## src/rtl/writeback_queue.sv

```systemverilog
// writeback_queue: write-back FIFO feeding the register file, with read-port bypass from queued entries.
module writeback_queue #(
  parameter int N = 32,
  parameter int DEPTH = 4
) (
  input  logic                     clk,
  input  logic                     rst,
  input  logic                     alu_valid,
  input  logic [3:0]               alu_reg,
  input  logic [N-1:0]             alu_data,
  input  logic                     mem_valid,
  input  logic [3:0]               mem_reg,
  input  logic [N-1:0]             mem_data,
  output logic                     in_ready,
  output logic                     reg_write,
  output logic [3:0]               write_register,
  output logic [N-1:0]             write_data,
  input  logic [3:0]               read_register1,
  input  logic [3:0]               read_register2,
  input  logic [N-1:0]             rf_read_data1,
  input  logic [N-1:0]             rf_read_data2,
  output logic [N-1:0]             fwd_data1,
  output logic [N-1:0]             fwd_data2,
  output logic [$clog2(DEPTH):0]   count,
  output logic                     overflow
);
  localparam int AW = $clog2(DEPTH);
  localparam int CW = AW + 1;
  logic [3:0]    reg_q [DEPTH];
  logic [N-1:0]  dat_q [DEPTH];
  logic [AW-1:0] head_q, head_d, tail_q, tail_d, mem_slot;
  logic [CW-1:0] count_q, count_d, free;
  logic          ovf_q, ovf_d, pop, alu_acc, mem_acc;
  // Free slots include the one vacated by this cycle's pop; ALU claims first.
  always_comb begin
    pop      = count_q != '0;
    free     = CW'(DEPTH) - count_q + CW'(pop);
    alu_acc  = alu_valid && free != '0;
    mem_acc  = mem_valid && free > CW'(alu_acc);
    mem_slot = alu_acc ? tail_q + AW'(1) : tail_q;
    tail_d   = tail_q + AW'(alu_acc) + AW'(mem_acc);
    head_d   = head_q + AW'(pop);
    count_d  = count_q + CW'(alu_acc) + CW'(mem_acc) - CW'(pop);
    ovf_d    = ovf_q || (alu_valid && !alu_acc) || (mem_valid && !mem_acc);
  end
  always_ff @(posedge clk or negedge rst) begin
    if (!rst) begin
      head_q  <= '0;
      tail_q  <= '0;
      count_q <= '0;
      ovf_q   <= 1'b0;
    end else begin
      head_q  <= head_d;
      tail_q  <= tail_d;
      count_q <= count_d;
      ovf_q   <= ovf_d;
    end
  end
  always_ff @(posedge clk) begin
    if (alu_acc) begin
      reg_q[tail_q] <= alu_reg;
      dat_q[tail_q] <= alu_data;
    end
    if (mem_acc) begin
      reg_q[mem_slot] <= mem_reg;
      dat_q[mem_slot] <= mem_data;
    end
  end
  // Walk oldest to youngest so the youngest match wins.
  always_comb begin
    fwd_data1 = rf_read_data1;
    fwd_data2 = rf_read_data2;
    for (int i = 0; i < DEPTH; i++) begin
      if (CW'(i) < count_q && reg_q[head_q + AW'(i)] == read_register1) fwd_data1 = dat_q[head_q + AW'(i)];
      if (CW'(i) < count_q && reg_q[head_q + AW'(i)] == read_register2) fwd_data2 = dat_q[head_q + AW'(i)];
    end
  end
  assign in_ready       = (CW'(DEPTH) - count_q) >= CW'(2);
  assign reg_write      = pop;
  assign write_register = reg_q[head_q];
  assign write_data     = dat_q[head_q];
  assign count          = count_q;
  assign overflow       = ovf_q;
endmodule

```

## config.mk

```make
export PLATFORM = asap7
export DESIGN_NAME = writeback_queue
export DESIGN_NICKNAME = d
export VERILOG_FILES = /design/src/rtl/writeback_queue.sv
export SDC_FILE = /design/constraint.sdc
export NUM_CORES = 1
export LEC_CHECK = 0
export BUFFER_PORTS_ARGS = -buffer_cell BUFx4_ASAP7_75t_R
export CORE_MARGIN = 1
export CORE_UTILIZATION = 59
export CORNER = WC
export CTS_CLUSTER_DIAMETER = 10
export DETAILED_ROUTE_END_ITERATION = 7
export PLACE_DENSITY = 0.83
export SYNTH_ARGS = -nofsm -noshare
export SYNTH_HDL_FRONTEND = slang
export SYNTH_SLANG_ARGS = --single-unit
```

## constraint.sdc

```tcl
# times in ps, capacitances in fF
create_clock -name clk -period 780 [get_ports clk]
set_clock_uncertainty 5 [all_clocks]
set_input_delay 0 -clock clk [delete_from_list [all_inputs] [get_ports clk]]
set_output_delay 0 -clock clk [all_outputs]
set_load 10 [all_outputs]
```

==> impl_metrics.ini, run 1 <==
[clock_network]
clock_tree_from_tritoncts = done
cts_buffer_depth = 2
number_of_h_tree_levels = 4
clk_latency_ps = 127
cts.clk_slew.worst_paths_ps = 22
clock-sinks = 152
root_buffer = BUFx4
cts_buffers = 17

[sta]
maxSlewHeadroom = 0.237
achievable-frequency_ghz = 1.28
drv_slew = 0
timing.final.crit_period_ps = 783
grt_setup_unrepaired = true
setup_slack_ps = -2.86
setup_violations = 7
tightest_slew_ps = 244
hold_viol = 0
finalCritPeriodShare = 1.00

[final_layout]
n_fill_cell = 1900
register_area_sq_um = 45.0
num-nets-final = 2505
area.growth.synth_to_final_pct = 18.6
multiInputGateArea_sq_um = 155
drive_gt1_frac = 0.508
antenna_cells = 0
utilization = 0.707

[critical_path]
number_of_cells_on_the_worst_reg_to_reg_path = 11
crit_path_end_kind = output port
timing.critical_path.slowest_cell_delay_ps = 103
crit_arrival_ps = 778
critical_path.cell_chain = BUFx3 > BUFx10 > NAND2x1 > OA211x2 > BUFx2 > OAI21x1 > AO22x1 > BUFx10 > OR4x1 > OA211x2 > OA211x2 > BUFx4
crit_fanout = 32
regToRegStartpoint = count[1]
worst-r2r-setup-slack_ps = 114
r2r_end = dat_q[2][19]
number_of_buffers_and_inverters_on_the_critical_path = 5
critical-path-top-cell-by-count = OA211x2
crit_type = reg2out
worst_setup_path_startpoint = head_q[1]
crit_required_ps = 775
setup.worst_path.start_class = flip-flop
cp_slowest_cell = DFFASRHQNx1
logic_depth_of_the_worst_setup_path_including_buffers = 12
cpLargestDelayFamily = compound AO/OA/AOI/OAI gates
timing.critical_path.to = fwd_data2[19]

[floorplan]
floorplan.die_area_sq_um = 466
chipWidth_um = 21.6
floorplan.core_area_sq_um = 380
die_h_um = 21.6
design.portCount = 254
start_util = 0.596
placement_rows = 72

[synthesis]
synth.top_cells.by_area = DFFHQNx1 (19%), NAND2x1 (8.6%), OA21x2 (8.5%)
ys_ff_latch = 152
synth-main-ff-cell = DFFHQNx1
syn-mean-instance-area_sq_um = 0.112
synth_common_cells = BUFx2 (230), NAND2x1 (222), AO21x1 (196)
yosys_warnings = 1
yosysTopAreaCell = DFFHQNx1
synth_cell_types = 38
netlist.area_leader.share = 0.185
async_flop_share = 0.0526
syn_inst = 2014
synth_area_sq_um = 227
synth-seq-area-share = 0.199
yosys.cell_count.top_type = BUFx2

[global_routing]
globalRouteTotalUtil = 0.172
vias_in_the_first_global_route = 18200
global_route_wire_length_before_repair_um = 10100
grt-ovfl-total = 0
grt_start_max_net_pins = 129

[route]
detailroute.via_count = 21600
route.detailed.wl_per_inst_um = 2.76
violation_count_after_the_first_detailed_routing_iteration = 783
final_antenna_net_count = 0
avgViaCountPerCell = 8.62
number_of_drc_violations_after_detailed_routing = 0
routed_wirelength_um = 6930
drt_first_pass_iters = 4

[min_path]
hold_path.class = in2reg

[status]
run_status = finished with violations
failing_checks = setup timing

[placed_design]
place_hpwl_um = 4860
port-buffer-count = 253
gp_congestion = 0.619

[run]
timing.max_cap.violations = 0
[layout by cell type, fill, tap and decap left out, drive strengths merged, types with 23 or more instances in the layout]
| cell type | n |
|---|---|
| AND4 | 64 |
| OR4 | 59 |
| OR3 | 127 |
| DFFHQN | 144 |
| OA21 | 189 |
| AO21 | 196 |
| NAND2 | 222 |
| NOR2 | 81 |
| AO221 | 99 |
| INV | 101 |
| OAI21 | 23 |
| BUF | 621 |
| OA211 | 149 |
| AO31 | 42 |
| AND2 | 157 |
[area by class of cell]
cell class                      count  area share
Timing Repair Buffer              592       0.203
Clock buffer                       29      0.0183
Inverter                          100      0.0168
Tap cell                          144      0.0156
Clock inverter                      1    0.000271
Tie cell                            8     0.00130
Multi-Input combinational cell   1484       0.578
Sequential cell                   152       0.168
[timing repair]
action,in CTS,in global routing
resized for setup,63,65
cloned,8,0
endpoints found under the setup margin,64,64
pin swaps,2,13
hold endpoints to repair,157,17
hold buffers,240,14
setup buffers,4,14
[cell families after synthesis]
family,Yosys count,share of synthesized area
AND/OR/NAND/NOR,734,0.293
AO/OA/AOI/OAI,730,0.374
buffers and inverters,378,0.120
flip-flops,152,0.199
XOR/XNOR,16,0.0113
adder cells (fa/ha/maj),3,0.00238
other,1,0.000193
[per-stage QoR]
stage,TNS [ps],hold slack (ps),instances,area [sq um],setup slack [ps]
6_report,-11.5,3.86,2510,269,-2.86
3_5_place_dp,0,1.60,2200,240,83.8
3_3_place_gp,0,1.83,2200,240,88.2
4_1_cts,0,0.270,2482,265,0.125
2_1_floorplan,0,-33.2,2021,227,122
5_1_grt,-146,-0.115,2510,269,-10.7
[metal layers]
layer	share of wire	wire (um)	vias to the layer above	GRT usage
M1	-	-	7860	-
M2	0.35	2450	11100	0.432
M3	0.43	2970	2397	0.302
M4	0.19	1320	278	0.0787
M5	0.027	186	12	0.0316
M6	0.00058	4	0	0
M7	0	0	-	0
[worst min-delay path, cell delays in order]
cell     delay (ps)
BUFx2            23
BUFx4            37
BUFx2            31
AO221x1          35
BUFx2            27
[registers in the layout, summed over array words and instances (netlist names)]
signal and cells:
head_q 2, overflow 1, dat_q 128, tail_q 2
reg_q 16, count 3
[worst min path at each step]
stage / slack (ps) / depth (start not counted) / start / endpoint
floorplan: -33 / 0 / rst / count[0]
detailed placement: 2 / 1 / rst / head_q[1]
global route: -0.1 / 5 / mem_reg[1] / reg_q[2][1]
CTS: 0.3 / 5 / alu_data[2] / dat_q[0][2]
global placement: 2 / 1 / rst / head_q[1]
finish: 4 / 5 / alu_data[7] / dat_q[2][7]
Power of run 1 is not shown: default switching activity piles up to over one toggle a cycle in this logic, so the estimate is an artifact.
==> run 2, diff against run 1 <==
GPL_TIMING_DRIVEN = 0   (was unset)
TNS_END_PERCENT = 5   (was unset)
==> run 2 against run 1 <==
The flow still finishes with violations (setup timing). Routed wire length up 14%. Maximum frequency is 1.2% lower. Core utilization grew 6.7 points. Clock-buffer cell count fell by 4. Hold slack worse by 0.32 ps. Setup slack got worse by 9.6 ps. Critical endpoint is now fwd_data1[2]. Largest cell class unchanged.
==> impl_metrics.ini, run 2 (synthesis gave the netlist of run 1 again) <==
[sta]
achievable-frequency_ghz = 1.26
hold_viol = 0
maxSlewHeadroom = 0.594
drv_slew = 0
timing.final.crit_period_ps = 792
finalCritPeriodShare = 1.02
setup_violations = 37
finalSetupTns_ps = -264
tightest_slew_ps = 130
grt_setup_unrepaired = true
setup_slack_ps = -12.5

[global_routing]
global_route_wire_length_before_repair_um = 11300
grt-ovfl-total = 0
grt_start_max_net_pins = 17
globalRouteTotalUtil = 0.195
vias_in_the_first_global_route = 20100

[clock_network]
clock_tree_from_tritoncts = done
cts.clk_slew.worst_paths_ps = 25
clk_latency_ps = 127
number_of_h_tree_levels = 4
root_buffer = BUFx4
cts_buffer_depth = 2
cts_buffers = 17
clock-sinks = 152

[final_layout]
antenna_cells = 0
area.growth.synth_to_final_pct = 29.8
multiInputGateArea_sq_um = 155
finish.instance_area_sq_um = 294
register_area_sq_um = 45.0
mostFrequentLayoutCells = BUFx2 (465), NAND2x1 (220), AO21x1 (195), OA21x2 (189), BUFx4 (186)
n_fill_cell = 1823
largest_register_ff_count = 128
final_common_cell = BUFx2
drive_gt1_frac = 0.558
regMostFlops = dat_q
num-nets-final = 2759

[critical_path]
cp_slowest_cell = DFFASRHQNx1
worst-r2r-setup-slack_ps = 82
setup.worst_path.start_class = flip-flop
crit_fanout = 6
critical_path.cell_chain = BUFx6f > BUFx12f > NAND2x1 > OA211x2 > OR3x2 > AO21x1 > BUFx6f > BUFx3 > OR4x1 > OA211x2 > OA211x2 > BUFx3 > BUFx6f
crit_type = reg2out
timing.critical_path.slowest_cell_delay_ps = 96
cpLargestDelayFamily = compound AO/OA/AOI/OAI gates
regToRegStartpoint = count[2]
number_of_cells_on_the_worst_reg_to_reg_path = 13
r2r_end = dat_q[0][20]
crit_required_ps = 775
number_of_buffers_and_inverters_on_the_critical_path = 6
crit_arrival_ps = 787
crit_path_end_kind = output port

[floorplan]
floorplan.die_area_sq_um = 466
start_util = 0.596
die_h_um = 21.6
chipWidth_um = 21.6
design.portCount = 254
placement_rows = 72
floorplan.core_area_sq_um = 380

[placed_design]
port-buffer-count = 246
gp_congestion = 0.683
placement.cell_area_sq_um = 256
post-place-ws_ps = 46.5
place_hpwl_um = 6120

[status]
run_status = finished with violations
failing_checks = setup timing

[route]
violation_count_after_the_first_detailed_routing_iteration = 751
m4RoutedLength_um = 1390
routed_wirelength_um = 7920
final_antenna_net_count = 0
avgViaCountPerCell = 8.37
route.detailed.wl_per_inst_um = 2.86
drt_first_pass_iters = 4
routed-wl-m3_um = 3800
m2Wirelength_um = 2460
number_of_drc_violations_after_detailed_routing = 0
detailroute.via_count = 23100

[run]
timing.max_cap.violations = 0

[min_path]
worstHoldStart = alu_data[4]
timing.hold.worst_endpoint = dat_q[2][4]
hold_path.class = in2reg
cell_count_of_the_worst_hold_path = 5
==> run 2: cell types whose count changed in the layout (fill, tap and decap cells not counted), moves of 6 or more <==
cell,delta
BUFx10,-6
BUFx3,+55
BUFx6f,+72
BUFx12f,+17
BUFx4f,-17
BUFx2,+169
BUFx4,-36
==> run 2: timing repair <==
action,4_1_cts,5_1_grt
hold buffers,255,26
pin swaps,20,51
setup buffers,23,16
endpoints found under the hold margin,157,29
cloned,7,6
gates resized for setup,212,79
endpoints found under the setup margin,64,64
==> run 2: layer usage <==
metal / GRT usage / up-vias / share of wire
M1: - / 8371 / -
M2: 0.445 / 11900 / 0.31
M3: 0.400 / 2556 / 0.48
M4: 0.0614 / 300 / 0.17
M5: 0.0436 / 2 / 0.034
M6: 0 / 0 / 0.00038
M7: 0 / - / 0
==> run 2: worst min-delay path, stage by stage <==
cell,delay [ps]
BUFx2,23
BUFx4,37
BUFx2,32
AO221x1,36
BUFx2,27
==> run 2: worst max path at each step <==
stage / start / end / slack, ps / cells after the start
floorplan: head_q[1] / fwd_data1[11] / 122 / 10
global placement: head_q[1] / fwd_data2[14] / 52 / 11
detailed placement: head_q[1] / fwd_data2[14] / 47 / 11
CTS: head_q[1] / fwd_data1[7] / -9 / 12
global route: head_q[1] / fwd_data1[5] / -25 / 13
finish: head_q[1] / fwd_data1[2] / -12 / 13
==> run 2: area by class of cell <==
| cell class | instances | share of cell area |
|---|---|---|
| well taps | 144 | 0.0143 |
| clock inverters | 7 | 0.00193 |
| flip-flops and latches | 152 | 0.153 |
| tie cells | 8 | 0.00119 |
| repair buffers | 579 | 0.187 |
| clock buffers | 25 | 0.0179 |
| inverters | 100 | 0.0150 |
| multi-input cells | 1483 | 0.527 |
| plain buffers | 268 | 0.0830 |
==> run 2: through the flow <==
step | instances | hold slack [ps] | util
2_1_floorplan | 2021 | -33.2 | -
3_3_place_gp | 2411 | 2.41 | 0.674
3_5_place_dp | 2411 | 1.31 | 0.674
4_1_cts | 2725 | 0.0783 | 0.760
5_1_grt | 2766 | -0.112 | 0.774
6_report | 2766 | 3.54 | 0.774
Power of run 2 is left out for the same reason.
==> run 3, diff against run 2 <==
TNS_END_PERCENT = 50   (was 5)
==> run 3 against run 2 <==
The run still ends with setup timing unresolved. Cell count decreased by 1.3%. Register-to-register slack better by 3 ps. Maximum frequency grew 0.80%. Critical path depth grew 1. Core utilization fell by 0.89 points. Clock-buffer cell count stayed put.
==> impl_metrics.ini, run 3 (synthesis gave the netlist of run 1 again) <==
[sta]
grt_setup_unrepaired = true
finalSetupTns_ps = -39.3
setup_slack_ps = -6.18
achievable-frequency_ghz = 1.27
maxSlewHeadroom = 0.584
timing.final.crit_period_ps = 786
drv_slew = 0
finalCritPeriodShare = 1.01
setup_violations = 10
hold_viol = 0
tightest_slew_ps = 133

[global_routing]
vias_in_the_first_global_route = 20100
globalRouteTotalUtil = 0.195
grt_start_max_net_pins = 17
globalRoute.busiestLayer = M2
global_route_wire_length_before_repair_um = 11300
groute.layer.m4.usage = 0.0636
grt-ovfl-total = 0
groute.layer.m2.usage = 0.442
grtUsagem3 = 0.400

[floorplan]
die_h_um = 21.6
start_util = 0.596
design.portCount = 254
placement_rows = 72
floorplan.die_area_sq_um = 466
chipWidth_um = 21.6
floorplan.core_area_sq_um = 380

[final_layout]
num-nets-final = 2724
n_fill_cell = 1859
area.growth.synth_to_final_pct = 28.3
antenna_cells = 0
largest_register_ff_count = 128
register_area_sq_um = 45.0
multiInputGateArea_sq_um = 155
regMostFlops = dat_q
drive_gt1_frac = 0.552
instances_no_fill = 2731
mostFrequentLayoutCells = BUFx2 (457), NAND2x1 (220), AO21x1 (195), OA21x2 (189), BUFx4 (186)
final_common_cell = BUFx2

[placed_design]
place_hpwl_um = 6120
gp_congestion = 0.683
port-buffer-count = 246
place_inst = 2411
post-place-ws_ps = 46.5

[status]
run_status = finished with violations
failing_checks = setup timing

[route]
routed_wirelength_um = 7880
m2Wirelength_um = 2460
route.detailed.wl_per_inst_um = 2.88
avgViaCountPerCell = 8.36
final_antenna_net_count = 0
drt_first_pass_iters = 5
violation_count_after_the_first_detailed_routing_iteration = 704
number_of_drc_violations_after_detailed_routing = 0
m4RoutedLength_um = 1390
routed-wl-m3_um = 3770
detailroute.via_count = 22800

[critical_path]
crit_arrival_ps = 781
setup.worst_path.start_class = flip-flop
crit_fanout = 6
crit_path_end_kind = output port
crit_required_ps = 775
crit_type = reg2out

[clock_network]
clock_tree_from_tritoncts = done
clk_latency_ps = 127
cts.clk_slew.worst_paths_ps = 25
number_of_h_tree_levels = 4
cts_buffers = 17
clock-sinks = 152
cts_buffer_depth = 2
root_buffer = BUFx4

[run]
timing.max_cap.violations = 0

[min_path]
hold_path.class = in2reg
## run 3: cell types whose count changed in the layout (fill, tap and decap cells not counted)
cell     before  now
BUFx4f       20   23
BUFx2       465  457
BUFx3        70   51
BUFx6f       92   80
BUFx12f      19   20
## run 3: worst paths after layout
check / cells past startpoint / slack [ps] / endpoint / startpoint
worst min-delay path: 5 / 3 / dat_q[0][25] / alu_data[25]
worst min register to register: 2 / 95 / overflow / overflow
max in group asynchronous: 7 / 714 / count[0] / rst
worst max-delay path: 14 / -6 / fwd_data2[21] / head_q[1]
min in group asynchronous: 7 / 21 / head_q[1] / rst
worst max register to register: 13 / 86 / dat_q[0][20] / count[2]
## run 3: per-layer routing
layer / vias to the layer above / part of all wire
M1: 8301 / -
M2: 11700 / 0.31
M3: 2575 / 0.48
M4: 283 / 0.18
M5: 4 / 0.033
M6: 0 / 0.00025
M7: - / 0
## run 3: area by class of cell
type                            instances  area share
Clock inverter                          7     0.00196
Clock buffer                           25      0.0181
Tap cell                              144      0.0144
Inverter                              100      0.0151
Buffer                                244      0.0757
Multi-Input combinational cell       1483       0.533
Sequential cell                       152       0.155
Tie cell                                8     0.00120
Timing Repair Buffer                  568       0.185
## run 3: critical path, stage by stage (launching register included)
cell	delay (ps)
DFFASRHQNx1	102
BUFx6f	43
BUFx12f	31
BUFx12f	29
NAND2x2	15
OA211x2	52
BUFx3	30
OAI21x1	13
AO22x2	46
OR3x2	81
BUFx6f	43
OR3x1	43
OA211x2	54
BUFx3	30
BUFx6f	33
## run 3: timing repair
item	CTS	global route
setup endpoints to repair	64	64
setup buffers	27	13
hold buffers	255	16
pin swaps	28	57
resized for setup	192	75
cloned	8	3
endpoints found under the hold margin	157	21
## run 3: stage by stage
stage	instance area [sq um]	hold slack, ps	util
after floorplan	227	-33.2	-
after global placement	256	2.41	0.674
after detailed placement	256	1.31	0.674
after CTS	288	0.0783	0.757
after global routing	291	-0.579	0.765
final	291	3.14	0.765
Power of run 3 is left out for the same reason.
